===== src/rtl/mnist_pkg.sv =====
// mnist_pkg: shared constants, result word layout and FSM encoding for the result buffer writer
package mnist_pkg;
    localparam int NUM_CLASS = 10;
    localparam int LOGIT_W   = 16;
    localparam int CLS_W     = 4;
    localparam int ERR_BIT   = 31;
    localparam int MAX_LSB   = 8;
    localparam int MAX_W     = 16;
    localparam int IDX_LSB   = 0;

    typedef enum logic [1:0] {
        S_IDLE = 2'd0,
        S_RUN  = 2'd1,
        S_WR   = 2'd2,
        S_DONE = 2'd3
    } state_t;

    function automatic logic [31:0] pack_result(input logic err, input logic [MAX_W-1:0] max_v,
                                                input logic [CLS_W-1:0] idx);
        logic [31:0] w;
        w = '0;
        w[ERR_BIT] = err;
        w[MAX_LSB +: MAX_W] = max_v;
        w[IDX_LSB +: CLS_W] = idx;
        return w;
    endfunction
endpackage


===== src/rtl/result_buf_wr_if.sv =====
// result_buf_wr_if: logit stream in, result-buffer write port and status out
interface result_buf_wr_if #(
    parameter int LOGIT_W = mnist_pkg::LOGIT_W,
    parameter int ADDR_W  = 4
);
    logic                      start_i;
    logic                      logit_valid_i;
    logic signed [LOGIT_W-1:0] logit_i;
    logic                      logit_last_i;
    logic                      logit_ready_o;
    logic                      buf_we_o;
    logic [ADDR_W-1:0]         buf_addr_o;
    logic [31:0]               buf_wdata_o;
    logic                      buf_wr_done_o;
    logic                      busy_o;

    modport master (
        output start_i, logit_valid_i, logit_i, logit_last_i,
        input  logit_ready_o, buf_we_o, buf_addr_o, buf_wdata_o, buf_wr_done_o, busy_o
    );

    modport slave (
        input  start_i, logit_valid_i, logit_i, logit_last_i,
        output logit_ready_o, buf_we_o, buf_addr_o, buf_wdata_o, buf_wr_done_o, busy_o
    );
endinterface


===== src/rtl/argmax_acc.sv =====
// argmax_acc: running signed argmax over the logits of one image, with framing error flag
module argmax_acc
    import mnist_pkg::*;
#(
    parameter int LOGIT_W   = mnist_pkg::LOGIT_W,
    parameter int NUM_CLASS = mnist_pkg::NUM_CLASS
) (
    input  logic                      clk_i,
    input  logic                      rst_i,
    input  logic                      clr_i,
    input  logic                      en_i,
    input  logic                      last_i,
    input  logic signed [LOGIT_W-1:0] logit_i,
    output logic                      end_o,
    output logic signed [LOGIT_W-1:0] cur_max_o,
    output logic [CLS_W-1:0]          cur_idx_o,
    output logic                      err_o
);
    logic [CLS_W-1:0] beat_cnt;
    logic             full;
    logic             take;

    // An image ends on last or once the final class slot is filled; first beat always seeds the max
    always_comb begin
        full  = beat_cnt == CLS_W'(NUM_CLASS - 1);
        end_o = en_i && (last_i || full);
        take  = beat_cnt == '0 || logit_i > cur_max_o;
    end

    // Count beats, keep strict-greater max so ties hold the lower index, flag malformed images
    always_ff @(posedge clk_i or posedge rst_i) begin
        if (rst_i) begin
            beat_cnt  <= '0;
            cur_max_o <= '0;
            cur_idx_o <= '0;
            err_o     <= 1'b0;
        end else if (clr_i) begin
            beat_cnt  <= '0;
            cur_max_o <= '0;
            cur_idx_o <= '0;
            err_o     <= 1'b0;
        end else if (en_i) begin
            beat_cnt <= beat_cnt + CLS_W'(1);
            if (take) begin
                cur_max_o <= logit_i;
                cur_idx_o <= beat_cnt;
            end
            if (end_o) err_o <= !(last_i && full);
        end
    end
endmodule


===== src/rtl/result_buf_wr.sv =====
// result_buf_wr: writes one argmax result word per image into the result buffer
module result_buf_wr
    import mnist_pkg::*;
#(
    parameter int NUM_IMG   = 16,
    parameter int NUM_CLASS = mnist_pkg::NUM_CLASS,
    parameter int LOGIT_W   = mnist_pkg::LOGIT_W,
    parameter int ADDR_W    = 4
) (
    input  logic           clk_i,
    input  logic           rst_i,
    result_buf_wr_if.slave bus
);
    state_t                    state, state_n;
    logic [ADDR_W-1:0]         img_cnt;
    logic                      go;
    logic                      frame_end;
    logic                      done_q;
    logic                      acc_end;
    logic                      acc_err;
    logic signed [LOGIT_W-1:0] cur_max;
    logic [CLS_W-1:0]          cur_idx;
    logic [MAX_W-1:0]          max_ext;

    argmax_acc #(.LOGIT_W(LOGIT_W), .NUM_CLASS(NUM_CLASS)) u_acc (
        .clk_i    (clk_i),
        .rst_i    (rst_i),
        .clr_i    (go || state == S_WR),
        .en_i     (bus.logit_valid_i && bus.logit_ready_o),
        .last_i   (bus.logit_last_i),
        .logit_i  (bus.logit_i),
        .end_o    (acc_end),
        .cur_max_o(cur_max),
        .cur_idx_o(cur_idx),
        .err_o    (acc_err)
    );

    // Next state and port strobes; start only counts from IDLE or DONE
    always_comb begin
        go        = bus.start_i && (state == S_IDLE || state == S_DONE);
        frame_end = img_cnt == ADDR_W'(NUM_IMG - 1);
        state_n   = state;
        case (state)
            S_IDLE, S_DONE: state_n = go ? S_RUN : state;
            S_RUN:          state_n = acc_end ? S_WR : S_RUN;
            S_WR:           state_n = frame_end ? S_DONE : S_RUN;
            default:        state_n = S_IDLE;
        endcase
        max_ext           = MAX_W'(cur_max);
        bus.logit_ready_o = state == S_RUN;
        bus.buf_we_o      = state == S_WR;
        bus.busy_o        = state == S_RUN || state == S_WR;
        bus.buf_addr_o    = img_cnt;
        bus.buf_wdata_o   = pack_result(acc_err, max_ext, cur_idx);
        bus.buf_wr_done_o = done_q;
    end

    // State register, image address (held at the last slot once the frame is full) and done pulse
    always_ff @(posedge clk_i or posedge rst_i) begin
        if (rst_i) begin
            state   <= S_IDLE;
            img_cnt <= '0;
            done_q  <= 1'b0;
        end else begin
            state  <= state_n;
            done_q <= state == S_WR && frame_end;
            if (go) img_cnt <= '0;
            else if (state == S_WR && !frame_end) img_cnt <= img_cnt + ADDR_W'(1);
        end
    end
endmodule


===== src/flat_wrapper.sv =====
// flat-port wrapper written by rule: the top's interface ports become plain ports
module result_buf_wr_flat import mnist_pkg::*;
#(
    parameter int NUM_IMG   = 16,
    parameter int NUM_CLASS = mnist_pkg::NUM_CLASS,
    parameter int LOGIT_W   = mnist_pkg::LOGIT_W,
    parameter int ADDR_W    = 4
)
  (clk_i, rst_i, bus_start_i, bus_logit_valid_i, bus_logit_i, bus_logit_last_i, bus_logit_ready_o, bus_buf_we_o, bus_buf_addr_o, bus_buf_wdata_o, bus_buf_wr_done_o, bus_busy_o);
  result_buf_wr_if #(.LOGIT_W(LOGIT_W), .ADDR_W(ADDR_W)) bus_i ();
  input  logic clk_i;
  input  logic rst_i;
  input wire logic [$bits(bus_i.start_i)-1:0] bus_start_i;
  input wire logic [$bits(bus_i.logit_valid_i)-1:0] bus_logit_valid_i;
  input wire logic [$bits(bus_i.logit_i)-1:0] bus_logit_i;
  input wire logic [$bits(bus_i.logit_last_i)-1:0] bus_logit_last_i;
  output wire logic [$bits(bus_i.logit_ready_o)-1:0] bus_logit_ready_o;
  output wire logic [$bits(bus_i.buf_we_o)-1:0] bus_buf_we_o;
  output wire logic [$bits(bus_i.buf_addr_o)-1:0] bus_buf_addr_o;
  output wire logic [$bits(bus_i.buf_wdata_o)-1:0] bus_buf_wdata_o;
  output wire logic [$bits(bus_i.buf_wr_done_o)-1:0] bus_buf_wr_done_o;
  output wire logic [$bits(bus_i.busy_o)-1:0] bus_busy_o;
  assign bus_i.start_i = bus_start_i;
  assign bus_i.logit_valid_i = bus_logit_valid_i;
  assign bus_i.logit_i = bus_logit_i;
  assign bus_i.logit_last_i = bus_logit_last_i;
  assign bus_logit_ready_o = bus_i.logit_ready_o;
  assign bus_buf_we_o = bus_i.buf_we_o;
  assign bus_buf_addr_o = bus_i.buf_addr_o;
  assign bus_buf_wdata_o = bus_i.buf_wdata_o;
  assign bus_buf_wr_done_o = bus_i.buf_wr_done_o;
  assign bus_busy_o = bus_i.busy_o;
  result_buf_wr #(.NUM_IMG(NUM_IMG), .NUM_CLASS(NUM_CLASS), .LOGIT_W(LOGIT_W), .ADDR_W(ADDR_W)) u_core (.clk_i(clk_i), .rst_i(rst_i), .bus(bus_i));
endmodule

===== config.mk =====
export PLATFORM = ihp-sg13g2
export DESIGN_NAME = result_buf_wr_flat
export DESIGN_NICKNAME = d
export VERILOG_FILES = /design/src/rtl/mnist_pkg.sv /design/src/rtl/result_buf_wr_if.sv /design/src/rtl/argmax_acc.sv /design/src/rtl/result_buf_wr.sv /design/src/flat_wrapper.sv
export SDC_FILE = /design/constraint.sdc
export NUM_CORES = 1
export LEC_CHECK = 0
export BUFFER_PORTS_ARGS = -buffer_cell sg13g2_buf_2
export CELL_PAD_IN_SITES_DETAIL_PLACEMENT = 1
export CELL_PAD_IN_SITES_GLOBAL_PLACEMENT = 1
export CORE_ASPECT_RATIO = 0.75
export CORE_MARGIN = 24
export CORE_UTILIZATION = 41
export CTS_CLUSTER_SIZE = 6
export DETAILED_ROUTE_END_ITERATION = 12
export GPL_TIMING_DRIVEN = 0
export HOLD_SLACK_MARGIN = 0.1
export PLACE_DENSITY = 0.81
export SLEW_MARGIN = 25
export SYNTH_ARGS = -nofsm -noshare
export SYNTH_HDL_FRONTEND = slang
export SYNTH_HIERARCHICAL = 1
export SYNTH_SLANG_ARGS = --single-unit

===== constraint.sdc =====
create_clock -name clk_i -period 1.4 [get_ports clk_i]
set_input_delay 0.28 -clock clk_i [delete_from_list [all_inputs] [get_ports clk_i]]
set_output_delay 0.28 -clock clk_i [all_outputs]
set_load 0.01 [all_outputs]

Word-level counts from Yosys, hierarchy flattened. Cells that the tools add are included.

Add/sub/neg operators: 2. Multiply operators: 0. Div/mod/pow operators: 0. $lt $le $gt $ge: 1. Equality and inequality tests: 6. Shifts and indexed selects: 0. Multiplexer cells: 17. Bitwise logic cells: 0. Reductions and logical operators: 22.

Operators by type and width (number): 16-bit 2-to-1 mux (3); 4-bit 2-to-1 mux (7); 16-bit > comparator (1); 4-bit by 1-bit adder with 4-bit output, second input constant (2); 4-bit equality test, second input constant (2); 2-bit nonzero test (4); 1-bit logical AND (6); 2-bit 2-to-1 mux (3); 2-bit case mux with 3 select lines (1); 1-bit logical OR (5); 2-bit equality test, second input constant (2); 4-bit zero test (1); 2-bit AND reduction (2); 1-bit 2-to-1 mux (3); 2-bit by 1-bit equality test with 1-bit output, second input constant (1); 1-bit zero test (2); 2-bit zero test (1); 2-bit by 1-bit inequality test with 1-bit output, second input constant (1); 2-bit OR reduction (1).

Register bits after elaboration: 32. Latch bits: 0. Bits in writable memories: 0. Bits in read-only memories: 0. Input bits: 21. Output and inout bits: 40. Word-level logic and storage cells: 55. Memories kept: 0.

Longest topological paths before layout. Gate-level depths: netlist (run 1).

Word-level depth: 6. Gate-level depth with buffers: 9. Gate-level depth less buffers: 7.

Hierarchy. The synthesis (run 1) kept the hierarchy.

Modules (own cells, without submodules): argmax_acc (instances 1, cells an instance 210, area each 3001.0 µm², sequential area each 1224.7 µm²); result_buf_wr (instances 1, cells an instance 51, area each 718.5 µm², sequential area each 342.9 µm²).

Worst setup path after synthesis (run 1). OpenSTA, ideal clock, no wires.

Path kind: in2reg. From: input bus_logit_i[13]. To: register u_core.u_acc.cur_idx_o[2]. Setup time: 119 ps. Data arrival time: 1183 ps. Required time: 1281 ps. Slack: 98 ps. Stages: 8. Buffers on the path: 1. Cells stage by stage: or2_1 -> a221oi_1 -> a221oi_1 -> nor3_2 -> nor2_1 -> a21o_1 -> buf_4 -> a21o_1.

Longest elaborated chain between the ends: 4.

Ends and longest elaborated chain: start: declaration (RTL line flat_wrapper.sv:15) `input wire logic [$bits(bus_i.logit_i)-1:0] bus_logit_i;`; 16-bit > comparator (RTL line argmax_acc.sv:27) `take = beat_cnt == '0 || logit_i > cur_max_o;`; 1-bit logical OR (RTL line argmax_acc.sv:27); 2-bit nonzero test (no source line); 2-bit AND reduction (no source line); end signal: assignment (RTL line argmax_acc.sv:46) `cur_idx_o <= beat_cnt;`; end: declaration (RTL line argmax_acc.sv:16) `output logic [CLS_W-1:0] cur_idx_o,`.

No other way between the ends. A chain may end at the register's enable or synchronous reset.

Final worst setup path (run 1).
From: register u_core.u_acc.cur_max_o[2]. To: register u_core.u_acc.cur_max_o[1].

Longest elaborated chain between the ends: 4.

Ends and longest elaborated chain: start: declaration (RTL line argmax_acc.sv:15) `output logic signed [LOGIT_W-1:0] cur_max_o,`; start signal: assignment (RTL line argmax_acc.sv:45) `cur_max_o <= logit_i;`; 16-bit > comparator (RTL line argmax_acc.sv:27); 1-bit logical OR (RTL line argmax_acc.sv:27); 2-bit nonzero test (no source line); 2-bit AND reduction (no source line).

No other way between the ends.

==> metrics.csv, run 1 <==
metric,value,unit
cts_tree,done,
ioPinCount,61,
gp_routability_congestion,0.485,
failed_checks,setup timing,
synth-warning-count,5,
grt_first_pass_wirelength,15600,um
clock_sinks,32,
postRouteWirelength,10600,um
outcome,"finished, violations left",
fillCellCount,631,
powerDensity,914,nW/um^2
num-nets-final,387,
post_synthesis_sequential_area_ratio,42.1,%
placement.io_buffers,49,
setup_viol,8,
synthDominantAreaCellType,sg13g2_dfrbpq_1,
antenna_fix_cells,0,
numPlacedInstances,338,
share_of_final_layout_standard_cells_stronger_than_drive_strength_1,28.3,%
core_area,8730,sq um
maxSlewHeadroom,89.0,%
avgSynthCellArea,14.3,sq um
final.min_clock_period,1.43,ns
setup_repair_after_global_routing_missed_its_margin,true,
number_of_max_cap_violations,0,
antenna_violating_nets_post_route,0,
clkPwrFrac,10.4,%
clk_pin_slew_worst_paths,0.04,ns
power.sequential.fraction,43.7,%
report.final.slew_viol_count,0,
timing.critical_path.slowest_stage_cell,sg13g2_dfrbpq_2,
pin_count_of_the_biggest_net_entering_global_routing,9,
post-route-drc-count,0,
switching_share,33.1,%
cp.arrival,1.54,ns
timing.final.ws_setup,-0.0306,ns
critical-path-max-stage-delay,0.21,ns
die-width,158,um
hpwl,7880,um
drt_pass1_iterations,4,
synth.top_cells.by_area,"sg13g2_dfrbpq_1 (42%), sg13g2_nand3_1 (4.9%), sg13g2_o21ai_1 (4.6%)",
floorplan.initialDensity,42.6,%
worst_skew_pair.late_latency,0.23,ns
switchingPower,0.00147,W
report.final.hold_viol_count,0,
critical_path.max_fanout,8,
detailedRoute.firstIterationViolations,186,
cts.path.max_buffers,2,
globalRouteOverflowTotal,0,
netlist_area,3720,sq um
post_route_worst_hold_slack,0.251,ns
route.detailed.vias_per_inst,6.03,
htree_num_levels,3,
vdd_ir_drop_max,22100,uV
crit_type,reg2reg,
static-leakage-power,231,nW
final.setup_skew,0.00851,ns
tightestPinTransition,0.275,ns
grt_pass1_vias,2270,
die_h,130,um
synth-seq-cells,32,
area_growth_syn_to_layout,30.4,%
critical-path-top-cell-by-count,sg13g2_a21o_1,
holdBufCountCts,0,
synth_top_area_share,42.1,%
crit_chain,xnor2_1 > nand4_1 > o21ai_1 > a221oi_1 > nand2b_2 > a21o_1 > buf_4 > buf_8 > a21o_1,
post_drt_wl_per_cell,29.1,um
numCtsBuffers,9,
antenna_found_initial,0,
finalNonFillerCells,364,
period_share,102,%
layout.cells.most_common,sg13g2_buf_2,
placement_rows,21,
syn_inst,261,
pwr-share-comb,45.9,%
total_internal_power,0.00296,W
dr_total_vias,2196,
worst-endpoint-required,1.51,ns
grt_util_all_layers,6.72,%
layout.cells.most_common_list,"sg13g2_buf_2 (61), sg13g2_buf_1 (35), sg13g2_inv_1 (25)",
fanout_violations,0,
worst_hold_path_type,in2reg,
crit_end_element,register,
dieArea,20600,sq um
ctsRootBufferMaster,sg13g2_buf_4,
nWellTaps,0,
achievable_freq,0.699,GHz
synth_cell_type_count,26,
worst_setup_path_start_kind,register,
power groups by stage:
stage	clock [W]	sequential, W	combinational [W]
floorplan	0	0.00193	0.000932
global placement	0	0.00193	0.00145
detailed placement	0	0.00194	0.00159
CTS	0.000471	0.00194	0.00177
global route	0.000508	0.00198	0.00222
finish	0.000462	0.00194	0.00203
sequential cells by signal (all words and copies together) (netlist names):
name,flops
u_core/u_acc/beat_cnt,4
u_core/bus.buf_wr_done_o,1
u_core/u_acc/err_o,1
u_core/u_acc/cur_idx_o,4
u_core/bus.buf_addr_o,4
u_core/state,2
u_core/u_acc/cur_max_o,16
repair_timing:
action / in CTS / in global routing
setup buffers: 4 / 15
resized for setup: 34 / 24
pin swaps: 4 / 30
endpoints found under the hold margin: 0 / 0
setup endpoints to repair: 25 / 21
worst max-delay path, delay by kind of cell, from the launching register on:
kind / cells / cell delay, ns
AOI/OAI and AO/OA: 4 / 0.53
and+or+nand+nor: 2 / 0.32
DFF: 1 / 0.21
buffers and inverters: 2 / 0.17
xor gates and xnor gates: 1 / 0.10
stage by stage:
| stage | power [W] | setup slack (ns) | util [%] | setup TNS [ns] | instance area (sq um) |
|---|---|---|---|---|---|
| finish | 0.00443 | -0.0306 | 55.6 | -0.202 | 4850 |
| global route | 0.00471 | -0.128 | 55.6 | -1.81 | 4850 |
| CTS | 0.00418 | -0.0520 | 53.3 | -0.484 | 4650 |
| detailed placement | 0.00353 | -0.478 | 50.1 | -8.11 | 4370 |
| global placement | 0.00338 | -0.224 | 48.6 | -3.85 | 4240 |
| floorplan | 0.00287 | 0.0983 | - | 0 | 3790 |
final cells by class:
class	instances	area [sq um]	share of cell area [%]
buffer	22	178	3.67
sequential	32	1590	32.7
inverter	25	136	2.81
clock buffer	9	131	2.69
tie	11	79.8	1.65
multi-input combinational	179	1870	38.6
timing repair buffer	86	867	17.9
routing by layer:
layer / part of all wire [%] / vias to the layer above / wire length, um / global-route usage, %
Metal1: - / 1112 / - / -
Metal2: 56 / 1040 / 5930 / 16.6
Metal3: 42 / 44 / 4510 / 10.8
Metal4: 1.6 / 0 / 165 / 0
Metal5: 0 / - / 0 / 0
kinds of logic (layout without fill, tap and decap cells):
family                 count (synthesis)  after routing  share of synthesized area (%)
flip-flops                            32             32                           42.1
buffers and inverters                 49            142                           8.54
AO/OA/AOI/OAI                         58             58                           16.6
AND/OR/NAND/NOR                      107            107                           26.9
XOR/XNOR                              13             13                           5.07
multiplexers                           1              1                          0.488
other                                  1             11                          0.195
Yosys cell counts, drive strengths merged:
| library cell | number |
|---|---|
| xor2 | 5 |
| and2 | 3 |
| nor3 | 13 |
| a21oi | 17 |
| nand2 | 15 |
| inv | 25 |
| nand3b | 12 |
| a221oi | 8 |
| mux2 | 1 |
| or3 | 2 |
| tielo | 1 |
| nand2b | 9 |
| nor2 | 11 |
| nor4 | 3 |
| nand3 | 20 |
| a22oi | 1 |
| nand4 | 4 |
| dfrbpq | 32 |
| buf | 24 |
| nor2b | 11 |
| or2 | 4 |
| o21ai | 19 |
| a21o | 13 |
| xnor2 | 8 |
path summary, 6_finish.rpt:
check                                                       from                                endpoint  slack (ns)  cells after the start
setup / recovery           u_core/u_acc/cur_max_o[2]$_DFFE_PP0P_   u_core/u_acc/cur_max_o[1]$_DFFE_PP0P_       -0.03                      9
hold / removal                                       bus_start_i    u_core/bus.buf_addr_o[1]$_DFFE_PP0P_        0.25                      2
setup reg to reg           u_core/u_acc/cur_max_o[2]$_DFFE_PP0P_   u_core/u_acc/cur_max_o[1]$_DFFE_PP0P_       -0.03                      9
hold reg to reg            u_core/u_acc/cur_idx_o[3]$_DFFE_PP0P_   u_core/u_acc/cur_idx_o[3]$_DFFE_PP0P_        0.32                      1
max in group asynchronous                                  rst_i  u_core/u_acc/cur_max_o[13]$_DFFE_PP0P_        0.70                      4
min in group asynchronous                                  rst_i             u_core/state[0]$_DFFE_PP0P_        0.42                      2
(Power assumes the default switching activity.)
==> inputs of run 2 (changes only) <==
--- a/config.mk
+++ b/config.mk
@@ -19,5 +19,4 @@
 export SLEW_MARGIN = 25
 export SYNTH_ARGS = -nofsm -noshare
 export SYNTH_HDL_FRONTEND = slang
-export SYNTH_HIERARCHICAL = 1
 export SYNTH_SLANG_ARGS = --single-unit
==> metrics.csv, run 2 <==
metric,value,unit
layout.cells.most_common_list,"sg13g2_buf_2 (54), sg13g2_o21ai_1 (43), sg13g2_buf_1 (42)",
worst-endpoint-required,1.50,ns
placement_rows,20,
pre_cts_slack,-0.535,ns
largest_register_ff_count,16,
route.detailed.vias_per_inst,5.71,
clock_sinks,32,
die_h,129,um
ioPinCount,61,
antenna_fix_cells,0,
worst_hold_path_type,in2reg,
antenna_found_initial,0,
htree_num_levels,3,
die-width,157,um
crit_end_element,register,
netlist_area,3620,sq um
antenna_violating_nets_post_route,0,
ctsRootBufferMaster,sg13g2_buf_4,
drt_pass1_iterations,4,
final.min_clock_period,1.56,ns
cp.arrival,1.66,ns
report.final.slew_viol_count,0,
report.final.hold_viol_count,0,
floorplan.initialDensity,44.2,%
grt_pass1_vias,2122,
detailedRoute.firstIterationViolations,96,
setup_repair_after_global_routing_missed_its_margin,true,
dr_total_vias,2032,
syn_inst,247,
synth-warning-count,1,
hpwl,6850,um
pin_count_of_the_biggest_net_entering_global_routing,9,
powerDensity,785,nW/um^2
critical_path.max_fanout,8,
area_growth_syn_to_layout,32.2,%
post_synthesis_sequential_area_ratio,43.3,%
cts_tree,done,
critical-path-max-stage-delay,0.20,ns
ff2ff_setup_slack,-0.16,ns
fanout_violations,0,
post-route-drc-count,0,
placement.io_buffers,49,
layout.cells.most_common,sg13g2_buf_2,
numCtsBuffers,9,
static-leakage-power,206,nW
crit_type,reg2reg,
synth-seq-cells,32,
setup_viol,20,
final.setup_skew,0.00741,ns
vdd_ir_drop_max,7120,uV
critical_path.reg2reg.endpoint,u_core.u_acc.cur_max_o[12]$_DFFE_PP0P_,
dieArea,20300,sq um
synth_cell_type_count,33,
grt_first_pass_wirelength,14200,um
tightestPinTransition,0.292,ns
clk_pin_slew_worst_paths,0.04,ns
synthMostInstantiatedCell,sg13g2_o21ai_1,
worst_setup_path_start_kind,register,
whs_path_depth,3,
ff2ff_path_depth,12,
nWellTaps,0,
share_of_final_layout_standard_cells_stronger_than_drive_strength_1,27.2,%
hold_end,u_core.u_acc.cur_max_o[7]$_DFFE_PP0P_,
outcome,"finished, violations left",
ys.flop_type,sg13g2_dfrbpq_1,
hold_start,bus_logit_i[7],
maxSlewHeadroom,88.3,%
holdBufCountCts,0,
timing.final.ws_setup,-0.158,ns
crit_chain,nor2b_2 > buf_1 > a21oi_1 > o21ai_1 > nand4_1 > buf_1 > a21o_1 > a22oi_1 > buf_8 > buf_16 > buf_16 > o21ai_1,
cts.path.max_buffers,2,
grt_util_all_layers,6.47,%
period_share,111,%
ranking_of_synthesized_cells_by_instance_count,"sg13g2_o21ai_1 (43), sg13g2_dfrbpq_1 (32), sg13g2_inv_1 (23), sg13g2_nor2_1 (18)",
number_of_max_cap_violations,0,
synth.top_cells.by_area,"sg13g2_dfrbpq_1 (43%), sg13g2_o21ai_1 (11%), sg13g2_nor2_1 (3.6%)",
synthDominantAreaCellType,sg13g2_dfrbpq_1,
registers.top_by_ff_count,u_core.u_acc.cur_max_o,
failed_checks,setup timing,
fin_tns_setup,-2.46,ns
worst_skew_pair.late_latency,0.23,ns
core_area,8200,sq um
globalRouteOverflowTotal,0,
synth_top_area_share,43.3,%
num-nets-final,379,
avgSynthCellArea,14.7,sq um
achievable_freq,0.642,GHz
postRouteWirelength,9340,um
gp_routability_congestion,0.485,
post_drt_wl_per_cell,26.2,um
r2r-start,u_core.u_acc.cur_max_o[0]$_DFFE_PP0P_,
timing.critical_path.slowest_stage_cell,sg13g2_dfrbpq_2,
[run 2: cell types whose count changed after synthesis, sizes merged, moves of 3 or more]
cell / before / now
a221oi: 8 / 3
nand3: 20 / 14
and3: 0 / 5
buf: 24 / 19
nand2b: 9 / 14
nor3: 13 / 3
xnor2: 8 / 5
nor2: 11 / 19
o21ai: 19 / 43
nand2: 15 / 8
a21oi: 17 / 11
nand3b: 12 / 0
a21o: 13 / 6
[run 2: critical path, delay by kind of cell (launching register included)]
kind | cells | cell delay, ns
buffers and inverters | 5 | 0.45
and+or+nand+nor | 2 | 0.29
AOI/OAI and AO/OA | 5 | 0.48
DFF | 1 | 0.20
[run 2: final cells by class]
| type | count | area (sq um) |
|---|---|---|
| Tie cell | 11 | 79.8 |
| Buffer | 19 | 227 |
| Sequential cell | 32 | 1580 |
| Clock buffer | 9 | 131 |
| Fill cell | 590 | 3410 |
| Timing Repair Buffer | 90 | 925 |
| Inverter | 23 | 127 |
| Multi-Input combinational cell | 172 | 1710 |
[run 2: kinds of logic (layout without fill, tap and decap cells)]
group           Yosys count  in the layout  share of synthesized area [%]
compound gates           66             66                           17.9
xor+xnor                 11             11                           4.41
buf+inv                  42            141                           9.57
flops                    32             32                           43.3
other cells               1             11                          0.200
simple gates             95             95                           24.7
[run 2: repair_timing]
action,CTS,global route
pin swaps,24,20
setup endpoints to repair,20,20
resized for setup,28,10
setup buffers,29,8
[run 2: how the worst max path moves through the flow]
| stage | from | end | slack (ns) | depth (start not counted) |
|---|---|---|---|---|
| floorplan | bus_logit_i[9] | u_core.u_acc.cur_max_o[13]$_DFFE_PP0P_ | 0.003 | 9 |
| detailed placement | bus_logit_i[10] | u_core.u_acc.cur_max_o[11]$_DFFE_PP0P_ | -0.54 | 11 |
| global placement | bus_logit_i[10] | u_core.u_acc.cur_max_o[9]$_DFFE_PP0P_ | -0.28 | 9 |
| CTS | u_core.u_acc.cur_max_o[0]$_DFFE_PP0P_ | u_core.u_acc.cur_max_o[11]$_DFFE_PP0P_ | -0.07 | 11 |
| global route | u_core.u_acc.cur_max_o[0]$_DFFE_PP0P_ | u_core.u_acc.cur_max_o[12]$_DFFE_PP0P_ | -0.29 | 12 |
| finish | u_core.u_acc.cur_max_o[0]$_DFFE_PP0P_ | u_core.u_acc.cur_max_o[12]$_DFFE_PP0P_ | -0.16 | 12 |
[run 2: metal layers]
metal,global-route usage [%],share of wire (%),wire length [um],vias to the layer above
Metal5,0,0,0,-
Metal3,10.5,44,4150,40
Metal4,0,2.5,231,0
Metal2,16.0,53,4960,930
Metal1,-,-,-,1062
[run 2: where the power goes]
part	total [W]	internal [W]	switching, W
Clock	0.000446	0.000234	0.000212
Combinational	0.00150	0.000793	0.000706
Sequential	0.00181	0.00164	0.000178
[run 2: per-stage QoR]
stage | hold slack, ns | std cells | util [%] | instance area [sq um] | total power (W)
final | 0.230 | 356 | 58.4 | 4790 | 0.00376
after global routing | 0.215 | 356 | 58.4 | 4790 | 0.00400
after CTS | 0.221 | 350 | 56.9 | 4660 | 0.00365
after detailed placement | 0.298 | 316 | 51.3 | 4210 | 0.00298
after global placement | 0.295 | 306 | 50.5 | 4140 | 0.00292
after floorplan | 0.283 | 257 | - | 3690 | 0.00254
